<file path="src/rtl/cpu_pkg.sv">
// Shared CPU constants: ALU control codes, ALU_OP encodings, R-type funct
// values and default datapath widths. The ALU decodes the same ALUC values.
package cpu_pkg;

  localparam int XLEN_DEF  = 32;
  localparam int RADDR_DEF = 5;

  localparam logic [3:0] ALUC_AND = 4'b0000;
  localparam logic [3:0] ALUC_OR  = 4'b0001;
  localparam logic [3:0] ALUC_ADD = 4'b0010;
  localparam logic [3:0] ALUC_SUB = 4'b0110;
  localparam logic [3:0] ALUC_BEQ = 4'b1000;
  localparam logic [3:0] ALUC_BNE = 4'b1100;

  typedef enum logic [1:0] {
    ALU_OP_ADD    = 2'b00,
    ALU_OP_BRANCH = 2'b01,
    ALU_OP_RTYPE  = 2'b10,
    ALU_OP_ORI    = 2'b11
  } alu_op_t;

  localparam logic [5:0] FUNCT_ADD = 6'b100000;
  localparam logic [5:0] FUNCT_SUB = 6'b100010;
  localparam logic [5:0] FUNCT_AND = 6'b100100;
  localparam logic [5:0] FUNCT_OR  = 6'b100101;

endpackage

</file>
<file path="src/rtl/alu_ctrl.sv">
// ALU control decode: alu_op / funct / bne -> 4-bit ALUC plus an illegal flag
// for R-type instructions carrying a funct this ALU does not implement.
module alu_ctrl
  import cpu_pkg::*;
(
  input  logic [1:0] alu_op,
  input  logic [5:0] funct,
  input  logic       bne,
  output logic [3:0] aluc,
  output logic       illegal
);

  // Unknown R-type funct falls back to ADD so the ALU still sees a defined code.
  always_comb begin
    aluc    = ALUC_ADD;
    illegal = 1'b0;
    case (alu_op_t'(alu_op))
      ALU_OP_ADD:    aluc = ALUC_ADD;
      ALU_OP_BRANCH: aluc = bne ? ALUC_BNE : ALUC_BEQ;
      ALU_OP_ORI:    aluc = ALUC_OR;
      ALU_OP_RTYPE: begin
        case (funct)
          FUNCT_ADD: aluc = ALUC_ADD;
          FUNCT_SUB: aluc = ALUC_SUB;
          FUNCT_AND: aluc = ALUC_AND;
          FUNCT_OR:  aluc = ALUC_OR;
          default: begin
            aluc    = ALUC_ADD;
            illegal = 1'b1;
          end
        endcase
      end
      default: aluc = ALUC_ADD;
    endcase
  end

endmodule

</file>
<file path="src/rtl/id_ex_stage.sv">
// ID/EX pipeline register feeding the ALU. Captures decoded fields and
// register-file operands, resolves EX/MEM and MEM/WB forwarding on the
// registered source indices, and stalls ID/IF on a load-use hazard.
module id_ex_stage
  import cpu_pkg::*;
#(
  parameter int XLEN  = XLEN_DEF,
  parameter int RADDR = RADDR_DEF
) (
  input  logic             clk,
  input  logic             reset,
  input  logic             id_valid,
  input  logic [1:0]       id_alu_op,
  input  logic [5:0]       id_funct,
  input  logic             id_bne,
  input  logic [RADDR-1:0] id_rs,
  input  logic [RADDR-1:0] id_rt,
  input  logic [RADDR-1:0] id_rd,
  input  logic [XLEN-1:0]  id_rs_data,
  input  logic [XLEN-1:0]  id_rt_data,
  input  logic [XLEN-1:0]  id_imm,
  input  logic             id_alusrc,
  input  logic             id_regdst,
  input  logic             id_regwrite,
  input  logic             id_memread,
  input  logic             id_memwrite,
  input  logic             id_memtoreg,
  input  logic             hold,
  input  logic             flush,
  input  logic             mem_regwrite,
  input  logic [RADDR-1:0] mem_rd,
  input  logic [XLEN-1:0]  mem_alu_out,
  input  logic             wb_regwrite,
  input  logic [RADDR-1:0] wb_rd,
  input  logic [XLEN-1:0]  wb_data,
  output logic [XLEN-1:0]  ALUIN1,
  output logic [XLEN-1:0]  ALUIN2,
  output logic [3:0]       ALUC,
  output logic [XLEN-1:0]  ex_store_data,
  output logic [RADDR-1:0] ex_dest,
  output logic             ex_valid,
  output logic             ex_regwrite,
  output logic             ex_memread,
  output logic             ex_memwrite,
  output logic             ex_memtoreg,
  output logic             ex_illegal,
  output logic             stall_req
);

  logic [RADDR-1:0] rs_q, rt_q;
  logic [XLEN-1:0]  rs_data_q, rt_data_q, imm_q;
  logic             alusrc_q;
  logic [3:0]       aluc_dec;
  logic             illegal_dec;
  logic [XLEN-1:0]  fwd_rs, fwd_rt;
  logic             bubble;

  alu_ctrl u_alu_ctrl (
    .alu_op  (id_alu_op),
    .funct   (id_funct),
    .bne     (id_bne),
    .aluc    (aluc_dec),
    .illegal (illegal_dec)
  );

  // Load in EX whose result the ID instruction reads: hold ID/IF one cycle.
  assign stall_req = ex_valid && ex_memread && (ex_dest != '0) && id_valid &&
                     ((ex_dest == id_rs) || ((ex_dest == id_rt) && !id_alusrc));

  // Reset and flush override hold; a stall or an empty ID slot inserts a bubble.
  assign bubble = reset || flush || (!hold && (stall_req || !id_valid));

  // Pipeline register update: bubble, freeze, or capture.
  always_ff @(posedge clk) begin
    if (bubble) begin
      ex_valid    <= 1'b0;
      ex_regwrite <= 1'b0;
      ex_memread  <= 1'b0;
      ex_memwrite <= 1'b0;
      ex_memtoreg <= 1'b0;
      ex_illegal  <= 1'b0;
      ALUC        <= ALUC_ADD;
      ex_dest     <= '0;
      rs_q        <= '0;
      rt_q        <= '0;
      rs_data_q   <= '0;
      rt_data_q   <= '0;
      imm_q       <= '0;
      alusrc_q    <= 1'b0;
    end else if (!hold) begin
      ex_valid    <= 1'b1;
      ex_regwrite <= id_regwrite;
      ex_memread  <= id_memread;
      ex_memwrite <= id_memwrite;
      ex_memtoreg <= id_memtoreg;
      ex_illegal  <= illegal_dec;
      ALUC        <= aluc_dec;
      ex_dest     <= id_regdst ? id_rd : id_rt;
      rs_q        <= id_rs;
      rt_q        <= id_rt;
      rs_data_q   <= id_rs_data;
      rt_data_q   <= id_rt_data;
      imm_q       <= id_imm;
      alusrc_q    <= id_alusrc;
    end
  end

  // Operand forwarding: youngest producer (EX/MEM) wins, register 0 never forwards.
  always_comb begin
    fwd_rs = rs_data_q;
    if (mem_regwrite && (mem_rd != '0) && (mem_rd == rs_q))
      fwd_rs = mem_alu_out;
    else if (wb_regwrite && (wb_rd != '0) && (wb_rd == rs_q))
      fwd_rs = wb_data;
  end

  // Same selection for the rt operand.
  always_comb begin
    fwd_rt = rt_data_q;
    if (mem_regwrite && (mem_rd != '0) && (mem_rd == rt_q))
      fwd_rt = mem_alu_out;
    else if (wb_regwrite && (wb_rd != '0) && (wb_rd == rt_q))
      fwd_rt = wb_data;
  end

  assign ALUIN1        = fwd_rs;
  assign ALUIN2        = alusrc_q ? imm_q : fwd_rt;
  assign ex_store_data = fwd_rt;

endmodule

</file>
<file path="config.mk">
export PLATFORM = asap7
export DESIGN_NAME = id_ex_stage
export DESIGN_NICKNAME = d
export VERILOG_FILES = /design/src/rtl/cpu_pkg.sv /design/src/rtl/alu_ctrl.sv /design/src/rtl/id_ex_stage.sv
export SDC_FILE = /design/constraint.sdc
export NUM_CORES = 1
export LEC_CHECK = 0
export ABC_AREA = 0
export BUFFER_PORTS_ARGS = -buffer_cell BUFx2_ASAP7_75t_R
export CAP_MARGIN = 5
export CORE_MARGIN = 1
export CORE_UTILIZATION = 30
export CORNER = TC
export CTS_CLUSTER_DIAMETER = 15
export DETAILED_ROUTE_END_ITERATION = 16
export SLEW_MARGIN = 15
export SYNTH_ARGS = -nofsm -noshare
export SYNTH_HDL_FRONTEND = slang
export SYNTH_SLANG_ARGS = --single-unit
</file>
<file path="constraint.sdc">
# times in ps, capacitances in fF
create_clock -name clk -period 270 [get_ports clk]
set_input_delay 13.5 -clock clk [delete_from_list [all_inputs] [get_ports clk]]
set_output_delay 13.5 -clock clk [all_outputs]
set_load 2 [all_outputs]
</file>
# ---- Yosys cells after proc, flatten, opt, wreduce, memory -nomap -nowiden
# Index checks and enable logic that the tools add are counted.
dict set report op_classes {
  eq_ne 13
  mux 11
  n_reduce_logical 24
}
# op count
set ops {}
lappend ops {{$mux 32} 5}
lappend ops {{$eq 5x5->1} 6}
lappend ops {{$eq 6x6->1 const B} 4}
lappend ops {{$pmux 4 s4} 1}
lappend ops {{$reduce_bool 5->1} 3}
lappend ops {{$logic_and 1x1->1} 12}
lappend ops {{$pmux 3 s3} 1}
lappend ops {{$mux 5} 1}
lappend ops {{$eq 2x2->1 const B} 2}
lappend ops {{$logic_or 1x1->1} 4}
lappend ops {{$reduce_or 4->1} 1}
lappend ops {{$logic_not 1->1} 3}
lappend ops {{$mux 3} 1}
lappend ops {{$eq 2x1->1 const B} 1}
lappend ops {{$logic_not 2->1} 1}
lappend ops {{$mux 1} 2}
dict set report totals {
  regBits 122
  input_bits 207
  out_inout_bits 112
  wordCells 62
}

# ---- Logic depth before layout (Yosys ltp)
# Gate-level depths: netlist of the first run.
dict set report depth {
  word_depth 7
  depth_mapped 7
  ltp_nobuf 5
}

# ---- Hierarchy
# From an unflattened synthesis of the first run, not the netlist that was laid out.
dict set report unflattened {
  hier_cells 891
  hier_area_um2 107.790
}
# module instances cells_each area_per_inst_um2 seq_area_each_um2
set modules_own_cells {}
lappend modules_own_cells {id_ex_stage 1 873 106.128 35.575}
lappend modules_own_cells {alu_ctrl 1 18 1.662 0.000}

# ---- Worst setup path before layout of the first run
# No wires, ideal clock.
dict set report synth_path {
  kind {flip-flop to output port}
  start {register rt_q[2]}
  end {output port ALUIN2[10]}
  arrival_time_ps 274.7
  slack_ps -18.2
  path_stages_with_launch 8
  n_path_buf 2
  cell_sequence {DFFHQNx1 > XNOR2x2 > OR5x1 > OR2x2 > BUFx6f > BUFx3 > OA21x2 > AO22x2}
}
dict set report synth_via {
  elab_chain_len 5
}
# element line
set synth_rtl {}
lappend synth_rtl {{start, declared} id_ex_stage.sv:50} ;# logic [RADDR-1:0] rs_q, rt_q;
lappend synth_rtl {{start signal, assigned} id_ex_stage.sv:100} ;# rt_q <= id_rt;
lappend synth_rtl {{$eq 5x5->1} id_ex_stage.sv:122} ;# else if (wb_regwrite && (wb_rd != '0) && (wb_rd == rt_q))
lappend synth_rtl {{$logic_and 1x1->1} id_ex_stage.sv:122}
lappend synth_rtl {{$mux 32} id_ex_stage.sv:122}
lappend synth_rtl {{$mux 32 *} id_ex_stage.sv:120} ;# if (mem_regwrite && (mem_rd != '0) && (mem_rd == rt_q))
lappend synth_rtl {{$mux 32 *} id_ex_stage.sv:127} ;# assign ALUIN2 = alusrc_q ? imm_q : fwd_rt;
lappend synth_rtl {{end, declared} id_ex_stage.sv:37} ;# output logic [XLEN-1:0] ALUIN2,
# Every way passes the cells marked *; elsewhere a longest branch is shown, timed or not.

# ---- Worst setup path after layout of the first run
dict set report layout_path {
  start {register rt_q[0]}
  end {output port ALUIN2[1]}
}
# Same word-level chain as after synthesis.

==> results of run 1 <==
[worst paths after layout]
| path | startpoint | to | slack [ps] | cells past startpoint |
|---|---|---|---|---|
| setup / recovery | rt_q[0] | ALUIN2[1] | -127 | 7 |
| hold reg to reg | ALUC[3] | ALUC[3] | 64 | 2 |
| setup reg to reg | ex_dest[0] | imm_q[18] | -54 | 8 |
| hold / removal | id_alusrc | alusrc_q | 5 | 5 |
[power by group through the flow]
stage | Sequential (mW) | Combinational [mW] | Clock [mW]
after global routing | 0.557 | 0.406 | 0.639
after detailed placement | 0.574 | 0.235 | 0
after floorplan | 0.574 | 0.137 | 0
after CTS | 0.558 | 0.324 | 0.620
after global placement | 0.574 | 0.235 | 0
final | 0.558 | 0.393 | 0.613
[per-stage QoR]
stage               worst slack (ps)  hold WS [ps]  cell area [µm²]
floorplan                     -10.47         20.45            106.1
global placement              -42.24         37.18            130.1
detailed placement            -47.98         37.35            130.1
CTS                           -125.3        -21.69            163.1
global route                  -136.7         1.059            182.5
finish                        -127.0         5.262            182.5
[logic make-up (layout without fill, tap and decap cells)]
| family | after synthesis | in the layout |
|---|---|---|
| and+or+nand+nor | 108 | 108 |
| buffers and inverters | 219 | 1053 |
| xor gates and xnor gates | 28 | 28 |
| DFF | 122 | 122 |
| AOI/OAI and AO/OA | 362 | 365 |
[state kept, by name, summed over array words and instances (netlist names), 4 cells and up]
name / cells
rt_q: 5
imm_q: 32
rs_q: 5
rt_data_q: 32
ex_dest: 5
ALUC: 4
rs_data_q: 32
[cell usage after synthesis]
| cell | number | area share [%] |
|---|---|---|
| AO22x2 | 29 | 4.0 |
| NAND2x2 | 1 | 0.14 |
| NOR2x1 | 4 | 0.33 |
| BUFx2 | 70 | 4.9 |
| OAI22x1 | 1 | 0.14 |
| AND5x1 | 5 | 0.56 |
| AOI21x1 | 34 | 3.8 |
| XNOR2x1 | 3 | 0.50 |
| OA211x2 | 5 | 0.56 |
| DFFHQNx1 | 122 | 34 |
| AND2x2 | 9 | 0.75 |
| AO221x1 | 31 | 4.3 |
| INVx1 | 132 | 5.5 |
| OR4x1 | 3 | 0.29 |
| OR5x1 | 5 | 0.56 |
| AO22x1 | 2 | 0.25 |
| XOR2x2 | 8 | 1.2 |
| XNOR2x2 | 17 | 2.6 |
| OR3x1 | 34 | 2.8 |
| AO21x1 | 41 | 3.4 |
| AO32x1 | 119 | 13 |
| BUFx12f | 1 | 0.25 |
| BUFx6f | 13 | 1.8 |
| BUFx3 | 3 | 0.25 |
| OA21x2 | 98 | 9.6 |
| AND4x1 | 3 | 0.29 |
| OR2x2 | 5 | 0.42 |
| AND3x1 | 35 | 2.9 |
| OAI21x1 | 2 | 0.22 |
| NAND2x1 | 4 | 0.33 |
[what timing repair did]
item / CTS / global route
gates cloned: 22 / 9
setup buffers: 9 / 16
hold buffers: 265 / 205
setup endpoints to repair: 216 / 218
gates resized for setup: 177 / 67
pin swaps: 83 / 34
endpoints found under the hold margin: 121 / 106
[cells in the final DEF, fill, tap and decap left out, types with 3 or more instances in the layout]
cell      netlist  final
BUFx2          70    710
INVx1         132    131
DFFHQNx1      122    122
AO32x1        119    119
OA21x2         98    101
BUFx6f         13     99
BUFx3           3     70
AO21x1         41     41
AND3x1         35     35
AOI21x1        34     34
OR3x1          34     34
AO221x1        31     31
AO22x2         29     29
BUFx10          0     23
XNOR2x2        17     17
XOR2x2          8      8
AND2x2          9      8
BUFx12f         1      7
BUFx4f          0      6
OR5x1           5      5
OA211x2         5      5
OR2x2           5      4
NAND2x1         4      3
NOR2x1          4      3
XNOR2x1         3      3
OR4x1           3      3
AND5x1          5      3
INVx3           0      3
[layout make-up]
cell class                 instances  area (µm²)  area share [%]
clock buffer                      29       5.176           2.836
clock inverter                     3      0.2187          0.1198
inverter                         132       5.788           3.172
multi-input combinational        501       56.76           31.10
sequential                       122       35.58           19.49
tap                              136       3.966           2.173
timing repair buffer             889       75.01           41.10
[per-layer routing]
layer,vias to the layer above,GRT usage (%),share of wire (%)
M7,-,0,0
M6,0,0,0
M5,0,5.072,6.0
M4,212,4.216,12
M3,1107,20.85,46
M2,6684,25.06,36
M1,4768,-,-
[worst max-delay path: cells and delay by family (launching register included)]
family / cells / cell delay (ps)
and+or+nand+nor: 2 / 94
DFF: 1 / 57
AOI/OAI and AO/OA: 2 / 55
buffers and inverters: 2 / 43
xor gates and xnor gates: 1 / 38
==> summary.md, run 1 <==
| Metric | Value |
|---|---|
| CP max stage delay | 57 ps |
| Routability cong. | 0.5880 |
| Status | finished with violations |
| Global-route wire length before repair | 5977 µm |
| Final cycle utilization of the critical path | 147.0% |
| Design Power | 1.563 mW |
| Skew-Pair Late Insertion Delay | 85 ps |
| Remaining global-route overflow | 0 |
| Final Non-Filler Cells | 1,812 |
| WP data required | 257 ps |
| Max Freq | 2.519 GHz |
| Net Sw Frac | 24.90% |
| Crit path kind | reg2out |
| Routed M4 length | 515 µm |
| # diodes | 0 |
| Worst IR Drop VDD | 0.003740 V |
| Crit-path slowest cell | DFFHQNx1 |
| DRT antenna net count | 0 |
| Port bufs | 318 |
| Total GRT Usage | 11.23% |
| Final slew viol count | 0 |
| Vias in the first global route | 10,570 |
| Total core area | 342.0 µm² |
| Drt first pass iters | 5 |
| DP HPWL | 2761 µm |
| Top Ports | 319 |
| CP Cell Sequence | XNOR2x2 -> OR5x1 -> OR2x6 -> BUFx12f -> OA21x2 -> AO22x2 -> BUFx3 |
| Clk slew on worst S/H paths | 15 ps |
| Final TNS setup | -16,244 ps |
| Largest net degree at the start of global routing | 125 |
| TritonCTS Buffers | 17 |
| Post-Syn Instances | 839 |
| Die W | 20.68 µm |
| Clock power frac | 39.2% |
| Final hold vios | 0 |
| Die area | 427.7 µm² |
| Pwr Density | 8567 mW/mm² |
| Count of cell types in the netlist | 30 |
| First DRT Iteration DRCs | 375 |
| M2 wire length | 1609 µm |
| Initial Util | 30.61% |
| Die Y-Extent | 20.68 µm |
| Reg power frac | 35.7% |
| Min cycle time layout | 397.0 ps |
| HP Class | in2reg |
| CTS Root Cell | BUFx4 |
| Main combinational cell family by area after synthesis | compound AO/OA/AOI/OAI gates |
| Syn. warnings | 1 |
| Util after Layout | 53.35% |
| Clock skew | 5.227 ps |
| Final worst slack | -127.0 ps |
| Avg WL per Cell | 2.459 µm |
| Core Rows | 68 |
| CP max FO | 20 |
| Register bit total from synthesis | 122 |
| Net Count, Synth | 1,046 |
| Worst slew pin tran | 210.4 ps |
| Combinational power share | 25.1% |
| TritonCTS clock tree | built |
| Clk buf depth | 2 |
| Compound-Gate Fraction of Synth Area | 39.55% |
| M3 Wirelength | 2063 µm |
| Sequential cell area fraction in the yosys report | 33.98% |
| LEAKAGE | 204.2 nW |
| DRT Wirelength | 4456 µm |
| Final setup vio count | 216 |
| NetSw | 389.4 µW |
| Via-to-Cell Ratio | 7.048 |
| Area growth from synthesis to layout | 74.31% |
| Internal Power | 1.174 mW |
| Adder-cell share of the synthesized area | 0% |
| Total clock sinks | 122 |
| Simple-Gate Fraction of Synth Area | 9.442% |
| Mapped Avg Cell Area | 0.1248 µm² |
| Vias | 12,770 |
| Crit path DAT | 383 ps |
| Share of cells above drive strength 1 | 65.75% |
| Slew HR | 34.23% |
| Final nets | 1,870 |
| Unrepaired setup endpoints after global routing | yes |
| # fillers | 1,654 |
| Post-Syn Area | 104.7 µm² |
| Post-route DRC | 0 |
| Failing checks | setup timing |
| H-tree Lvls | 4 |
| Xor/xnor share of the synthesized area | 4.331% |
| Maxcap violations | 0 |
| Placed cells | 1,259 |
| Worst setup SP type | register |
| Crit end category | output pin |
(Power assumes the default switching activity.)
==> run 2, diff against run 1 <==
--- a/config.mk
+++ b/config.mk
@@ -8,11 +8,14 @@
 export ABC_AREA = 0
 export BUFFER_PORTS_ARGS = -buffer_cell BUFx2_ASAP7_75t_R
 export CAP_MARGIN = 5
+export CELL_PAD_IN_SITES_DETAIL_PLACEMENT = 0
+export CELL_PAD_IN_SITES_GLOBAL_PLACEMENT = 1
 export CORE_MARGIN = 1
-export CORE_UTILIZATION = 30
+export CORE_UTILIZATION = 25
 export CORNER = TC
 export CTS_CLUSTER_DIAMETER = 15
 export DETAILED_ROUTE_END_ITERATION = 16
+export PLACE_DENSITY_LB_ADDON = 0.1
 export SLEW_MARGIN = 15
 export SYNTH_ARGS = -nofsm -noshare
 export SYNTH_HDL_FRONTEND = slang
==> run 2 against run 1 <==
Net effect:
- the flow still finishes with violations (setup timing)
- global-route usage down 0.64 points
- clock-buffer cell count is 3 lower
- clock skew grew 0.74 ps
- first-iteration DRC count decreased by 38%
- total power shrank 0.87%
- utilization down 8.9 points
- critical path type unchanged
- critical endpoint is now ALUIN2[28]
- largest power group unchanged
- highest routed layer unchanged
==> summary.md, run 2 (synthesized netlist as in run 1, its figures left out) <==
| Metric | Value |
|---|---|
| Most frequent cells in the layout | 722 x BUFx2, 132 x INVx1, 122 x DFFHQNx1 (was 710 x BUFx2, 131 x INVx1, 122 x DFFHQNx1) |
| Die W | 22.46 µm (was 20.68 µm) |
| HP Class | in2reg (unchanged) |
| Internal Power | 1.155 mW (was 1.174 mW) |
| Largest net degree at the start of global routing | 62 (was 125) |
| Final hold vios | 0 (unchanged) |
| Total clock sinks | 122 (unchanged) |
| Slew HR | 49.02% (was 34.23%) |
| Clk buf depth | 2 (unchanged) |
| Global-route wire length before repair | 6483 µm (was 5977 µm) |
| DRT Wirelength | 4713 µm (was 4456 µm) |
| CP max FO | 21 (was 20) |
| Worst IR Drop VDD | 0.004396 V (was 0.003740 V) |
| Share of cells above drive strength 1 | 65.73% (was 65.75%) |
| # fillers | 2,252 (was 1,654) |
| CP max stage delay | 56 ps (was 57 ps) |
| Worst reg2reg path depth | 8 (unchanged) |
| Clock skew | 5.970 ps (was 5.227 ps) |
| Drt first pass iters | 5 (unchanged) |
| Core Rows | 75 (was 68) |
| NetSw | 394.2 µW (was 389.4 µW) |
| Pwr Density | 8440 mW/mm² (was 8567 mW/mm²) |
| Post-route DRC | 0 (unchanged) |
| Crit path DAT | 380 ps (was 383 ps) |
| Crit path kind | reg2out (unchanged) |
| Maxcap violations | 0 (unchanged) |
| Total GRT Usage | 10.59% (was 11.23%) |
| Max Freq | 2.542 GHz (was 2.519 GHz) |
| Post-Place Setup Slack | -37.75 ps (was -47.98 ps) |
| LEAKAGE | 207.1 nW (was 204.2 nW) |
| Final Non-Filler Cells | 1,822 (was 1,812) |
| Die area | 504.6 µm² (was 427.7 µm²) |
| DRT antenna net count | 0 (unchanged) |
| Routability cong. | 0.5623 (was 0.5880) |
| Vias in the first global route | 10,690 (was 10,570) |
| Skew-Pair Late Insertion Delay | 86 ps (was 85 ps) |
| Final TNS setup | -14,789 ps (was -16,244 ps) |
| Via-to-Cell Ratio | 6.769 (was 7.048) |
| CP Cell Sequence | BUFx3 -> XOR2x2 -> AND4x2 -> NAND2x2 -> BUFx12f -> AO221x1 -> AO22x2 -> BUFx2 (was XNOR2x2 -> OR5x1 -> OR2x6 -> BUFx12f -> OA21x2 -> AO22x2 -> BUFx3) |
| Worst slew pin tran | 163.1 ps (was 210.4 ps) |
| Clk slew on worst S/H paths | 14 ps (was 15 ps) |
| Area growth from synthesis to layout | 75.38% (was 74.31%) |
| Most common cell after layout, fill and taps aside | BUFx2 (unchanged) |
| Crit end category | output pin (unchanged) |
| Unrepaired setup endpoints after global routing | yes (unchanged) |
| Worst setup SP type | register (unchanged) |
| Top Ports | 319 (unchanged) |
| Crit. path cell count | 8 (was 7) |
| Final slew viol count | 0 (unchanged) |
| Avg WL per Cell | 2.587 µm (was 2.459 µm) |
| H-tree Lvls | 4 (unchanged) |
| # diodes | 0 (unchanged) |
| DP HPWL | 3157 µm (was 2761 µm) |
| Reg power frac | 36.0% (was 35.7%) |
| First DRT Iteration DRCs | 233 (was 375) |
| CTS Root Cell | BUFx4 (unchanged) |
| Clock power frac | 38.8% (was 39.2%) |
| Failing checks | setup timing (unchanged) |
| Final nets | 1,868 (was 1,870) |
| Final cycle utilization of the critical path | 145.7% (was 147.0%) |
| Largest regs | imm_q (32), rs_data_q (32), rt_data_q (32) (unchanged) |
| Die Y-Extent | 22.46 µm (was 20.68 µm) |
| Port bufs | 318 (unchanged) |
| Placed cells | 1,277 (was 1,259) |
| Min cycle time layout | 393.4 ps (was 397.0 ps) |
| Combinational power share | 25.2% (was 25.1%) |
| Crit-path slowest cell | DFFHQNx1 (unchanged) |
| Final setup vio count | 215 (was 216) |
| Top delay family on crit path | buffers and inverters (was simple AND/OR/NAND/NOR gates) |
| TritonCTS clock tree | built (unchanged) |
| Remaining global-route overflow | 0 (unchanged) |
| Final worst slack | -123.4 ps (was -127.0 ps) |
| Total core area | 413.3 µm² (was 342.0 µm²) |
| Hold Path Depth | 5 (unchanged) |
| Net Sw Frac | 25.44% (was 24.90%) |
| Initial Util | 25.33% (was 30.61%) |
| WP data required | 257 ps (about the same) |
| Crit path buf inv count | 3 (was 2) |
| Vias | 12,330 (was 12,770) |
| TritonCTS Buffers | 17 (unchanged) |
| Status | finished with violations (unchanged) |
[run 2: cell type report]
type	count	area, µm²	share of cell area (%)
Clock buffer	26	4.870	2.652
Clock inverter	4	0.2916	0.1588
Tap cell	150	4.374	2.382
Multi-Input combinational cell	498	56.51	30.78
Sequential cell	122	35.58	19.37
Timing Repair Buffer	890	76.22	41.51
Inverter	132	5.774	3.144
[run 2: layer usage]
| layer | vias to the layer above | GRT usage, % | wire (µm) |
|---|---|---|---|
| M1 | 4758 | - | - |
| M4 | 208 | 2.688 | 325 |
| M2 | 6678 | 25.22 | 1985 |
| M7 | - | 0 | 0 |
| M3 | 689 | 19.65 | 2140 |
| M6 | 0 | 0 | 0 |
| M5 | 0 | 4.394 | 262 |
[run 2: what timing repair did]
item	CTS	global route
endpoints found under the setup margin	216	218
setup buffers	12	7
pin swaps	41	27
resized for setup	176	62
endpoints found under the hold margin	122	105
hold buffers	268	206
gates cloned	19	6
[run 2: stage by stage]
stage	total power, mW	utilization, %	area, µm²	hold WS (ps)
global placement	0.8155	31.64	130.8	37.13
detailed placement	0.8146	31.64	130.8	37.41
floorplan	0.7113	-	106.1	20.45
finish	1.550	44.42	183.6	6.356
global route	1.596	44.42	183.6	0.8874
CTS	1.499	39.85	164.7	-24.54
[run 2: power groups by stage]
| stage | logic [mW] | clock network (mW) | registers, mW |
|---|---|---|---|
| after floorplan | 0.137 | 0 | 0.574 |
| after global placement | 0.241 | 0 | 0.574 |
| after detailed placement | 0.240 | 0 | 0.574 |
| after CTS | 0.332 | 0.609 | 0.558 |
| after global routing | 0.408 | 0.631 | 0.557 |
| final | 0.390 | 0.602 | 0.558 |
[run 2: final timing paths]
check,start,to,slack (ps)
max,rt_q[3],ALUIN2[28],-123
min,id_rs[1],rs_q[1],6
max reg2reg,ex_dest[3],rs_data_q[21],-46
min reg2reg,ALUC[3],ALUC[3],65
[run 2: worst reg2reg max path: cells and delay by family, from the launching register on]
kind,cells,stage delay (ps)
and+or+nand+nor,1,34
DFF,1,68
xor gates and xnor gates,1,42
buffers and inverters,3,71
AOI/OAI and AO/OA,3,92
==> run 3, diff against run 2 <==
--- a/config.mk
+++ b/config.mk
@@ -19,4 +19,6 @@
 export SLEW_MARGIN = 15
 export SYNTH_ARGS = -nofsm -noshare
 export SYNTH_HDL_FRONTEND = slang
+export SYNTH_HIERARCHICAL = 1
+export SYNTH_MINIMUM_KEEP_SIZE = 0
 export SYNTH_SLANG_ARGS = --single-unit
==> run 3 against run 2 <==
Net effect:
- fmax is 1.6% lower
- via count is 1.1% lower
- critical path type unchanged
- critical path depth down 2
- global-route usage down 0.44 points
- final area is 0.62% lower
- the flow still finishes with violations (setup timing)
- cell count increased by 2.9%
- highest routed layer unchanged
- synthesized cell count increased by 6.2%
- clock power down 7.8%
==> summary.md, run 3 <==
| Metric | Value |
|---|---|
| Status | finished with violations (unchanged) |
| Failing checks | setup timing (unchanged) |
| TritonCTS clock tree | built (unchanged) |
| Count of cell types in the netlist | 38 (was 30) |
| Max Freq | 2.502 GHz (was 2.542 GHz) |
| Clk buf depth | 2 (unchanged) |
| Total GRT Usage | 10.15% (was 10.59%) |
| Vias in the first global route | 10,700 (was 10,690) |
| Post-Syn Area | 107.8 µm² (was 104.7 µm²) |
| H-tree Lvls | 4 (unchanged) |
| # diodes | 0 (unchanged) |
| Die area | 518.2 µm² (was 504.6 µm²) |
| Worst Setup EP | ALUIN2[21] (was ALUIN2[28]) |
| Crit-path slowest cell | OR5x1 (was DFFHQNx1) |
| Die Y-Extent | 22.76 µm (was 22.46 µm) |
| Port bufs | 318 (unchanged) |
| Synth area leaders | DFFHQNx1 33%, AO32x1 13%, AO21x1 8.3% (was DFFHQNx1 34%, AO32x1 13%, OA21x2 9.6%) |
| Largest regs | imm_q (32), rs_data_q (32), rt_data_q (32) (unchanged) |
| Via-to-Cell Ratio | 6.506 (was 6.769) |
| Clk slew on worst S/H paths | 14 ps (about the same) |
| Internal Power | 1.103 mW (was 1.155 mW) |
| Total clock sinks | 122 (unchanged) |
| Internal reg-to-reg setup slack | -47 ps (was -46 ps) |
| CP max FO | 16 (was 21) |
| Reg power frac | 37.4% (was 36.0%) |
| Post-route DRC | 0 (unchanged) |
| DP HPWL | 3106 µm (was 3157 µm) |
| Top_reg_cell synth | DFFHQNx1 (unchanged) |
| Net Sw Frac | 26.52% (was 25.44%) |
| Maxcap violations | 0 (unchanged) |
| Area fraction of the dominant cell type after synthesis | 33.00% (was 33.98%) |
| Final worst slack | -129.7 ps (was -123.4 ps) |
| Sequential cell area fraction in the yosys report | 33.00% (was 33.98%) |
| Unrepaired setup endpoints after global routing | yes (unchanged) |
| RR Endpoint | imm_q[26] (was rs_data_q[21]) |
| Most common cell after layout, fill and taps aside | BUFx2 (unchanged) |
| Remaining global-route overflow | 0 (unchanged) |
| Initial Util | 25.33% (about the same) |
| Crit end category | output pin (unchanged) |
| Area of the multi-input gates | 55.45 µm² (was 56.51 µm²) |
| Placed Area | 132.2 µm² (was 130.8 µm²) |
| Largest net degree at the start of global routing | 122 (was 62) |
| Final slew viol count | 0 (unchanged) |
| Crit path buf inv count | 1 (was 3) |
| Avg WL per Cell | 2.508 µm (was 2.587 µm) |
| Worst slew pin tran | 228.6 ps (was 163.1 ps) |
| Global-route wire length before repair | 6258 µm (was 6483 µm) |
| Top Ports | 319 (unchanged) |
| Post-route design area | 182.5 µm² (was 183.6 µm²) |
| Most frequent cells in the layout | 706 x BUFx2, 191 x INVx1, 121 x DFFHQNx1 (was 722 x BUFx2, 132 x INVx1, 122 x DFFHQNx1) |
| Worst reg2reg path depth | 9 (was 8) |
| Top-count cell post-synth | INVx1 (unchanged) |
| Post-Syn Instances | 891 (was 839) |
| Crit. path cell count | 6 (was 8) |
| Routability cong. | 0.5531 (was 0.5623) |
| Reg2reg start | ex_dest[4] (was ex_dest[3]) |
| Crit path DAT | 386 ps (was 380 ps) |
| Placed cells | 1,322 (was 1,277) |
| Clock skew | 5.207 ps (was 5.970 ps) |
| Top post-synthesis cells by count | 191 x INVx1, 122 x DFFHQNx1, 120 x AO32x1 (was 132 x INVx1, 122 x DFFHQNx1, 119 x AO32x1) |
| LEAKAGE | 197.3 nW (was 207.1 nW) |
| DR top layer | M5 (unchanged) |
| CP Cell Sequence | XNOR2x1 -> OR5x1 -> OR2x6 -> OA211x2 -> OAI22x1 -> BUFx3 (was BUFx3 -> XOR2x2 -> AND4x2 -> NAND2x2 -> BUFx12f -> AO221x1 -> AO22x2 -> BUFx2) |
| Routed M4 length | 330 µm (was 325 µm) |
| Design Power | 1.502 mW (was 1.550 mW) |
| Final Non-Filler Cells | 1,875 (was 1,822) |
| First DRT Iteration DRCs | 172 (was 233) |
| Mapped Avg Cell Area | 0.1210 µm² (was 0.1248 µm²) |
| Final setup vio count | 219 (was 215) |
| Syn. warnings | 33 (was 1) |
| Core Rows | 76 (was 75) |
| FFs w/ async S/R, synth | 0% (unchanged) |
| # fillers | 2,311 (was 2,252) |
| DRT Wirelength | 4703 µm (was 4713 µm) |
| NetSw | 398.2 µW (was 394.2 µW) |
| Register bit total from synthesis | 122 (unchanged) |
| Drt first pass iters | 4 (was 5) |
| Combinational power share | 25.7% (was 25.2%) |
| M3 Wirelength | 2172 µm (was 2140 µm) |
| Area growth from synthesis to layout | 69.29% (was 75.38%) |
| Final cycle utilization of the critical path | 148.1% (was 145.7%) |
| Slew HR | 28.56% (was 49.02%) |
| Pwr Density | 8230 mW/mm² (was 8440 mW/mm²) |
| Worst Min Path Start | id_rt[3] (was id_rs[1]) |
| Min cycle time layout | 399.7 ps (was 393.4 ps) |
| WP data required | 257 ps (about the same) |
| M2 wire length | 1957 µm (was 1985 µm) |
| Final hold vios | 0 (unchanged) |
| DRT antenna net count | 0 (unchanged) |
| WHS | 9.228 ps (was 6.356 ps) |
| TritonCTS Buffers | 17 (unchanged) |
| Top delay family on crit path | simple AND/OR/NAND/NOR gates (was buffers and inverters) |
| Crit path kind | reg2out (unchanged) |
| Skew-Pair Late Insertion Delay | 88 ps (was 86 ps) |
| Cell taking the most area after synthesis | DFFHQNx1 (unchanged) |
| Share of cells above drive strength 1 | 59.37% (was 65.73%) |
| HP Class | in2reg (unchanged) |
| Vias | 12,200 (was 12,330) |
| CP max stage delay | 69 ps (was 56 ps) |
| Worst IR Drop VDD | 0.003566 V (was 0.004396 V) |
| Final nets | 1,919 (was 1,868) |
| Clock power frac | 37.0% (was 38.8%) |
| CTS Root Cell | BUFx4 (unchanged) |
| Die W | 22.76 µm (was 22.46 µm) |
| Worst setup startpoint | rt_q[0] (was rt_q[3]) |
| Worst setup SP type | register (unchanged) |
| Total core area | 425.5 µm² (was 413.3 µm²) |
| Net Count, Synth | 1,098 (was 1,046) |
| Area occupied by registers | 35.59 µm² (was 35.58 µm²) |
[run 3: per-stage QoR]
stage	setup TNS [ps]	worst slack, ps	util [%]
floorplan	-135.3	-2.801	-
global placement	-3823	-37.78	31.06
detailed placement	-4097	-42.54	31.06
CTS	-16750	-136.7	38.22
global route	-18599	-147.8	42.89
finish	-15833	-129.7	42.89
[run 3: how the worst min path moves through the flow]
stage / end / slack, ps / depth (start not counted)
after floorplan: imm_q[0] / 20 / 1
after CTS: imm_q[25] / -29 / 4
after detailed placement: rs_data_q[4] / 37 / 2
after global placement: imm_q[18] / 37 / 2
after global routing: rt_q[3] / 0.4 / 5
final: rt_q[3] / 9 / 5
[run 3: power by group through the flow]
stage                     Clock (mW)  Combinational [mW]  Sequential (mW)
final                          0.555               0.386            0.561
after global routing           0.588               0.403            0.560
after CTS                      0.567               0.324            0.561
after detailed placement           0               0.238            0.577
after global placement             0               0.239            0.577
after floorplan                    0               0.138            0.576
[run 3: tightest hold or removal path, cell delays in order]
cell and delay [ps]:
BUFx2 15, BUFx2 17, BUFx2 21, BUFx2 23, AO32x1 20
[run 3: logic make-up after synthesis]
kind of cell / Yosys count / share of synthesized area, %
DFF: 122 / 33.00
xor gates and xnor gates: 28 / 4.355
and+or+nand+nor: 76 / 7.088
AOI/OAI and AO/OA: 388 / 39.69
buffers and inverters: 277 / 15.87
[run 3: area by class of cell]
cell class                      instances  area share [%]
Tap cell                              152           2.429
Clock buffer                           24           2.341
Multi-Input combinational cell        493           30.39
Sequential cell                       122           19.50
Inverter                              194           4.674
Timing Repair Buffer                  884           40.43
Clock inverter                          6          0.2397
[run 3: per-layer routing]
layer | GRT usage (%) | vias to the layer above
M7 | 0 | -
M6 | 0 | 0
M5 | 4.103 | 0
M4 | 3.770 | 193
M3 | 18.89 | 611
M2 | 23.14 | 6599
M1 | - | 4796
[run 3: what timing repair did]
item,in CTS,in global routing
pin swaps,23,87
endpoints found under the hold margin,121,109
cloned,13,13
setup buffers,9,9
hold buffers,277,207
setup endpoints to repair,216,219
resized for setup,139,82
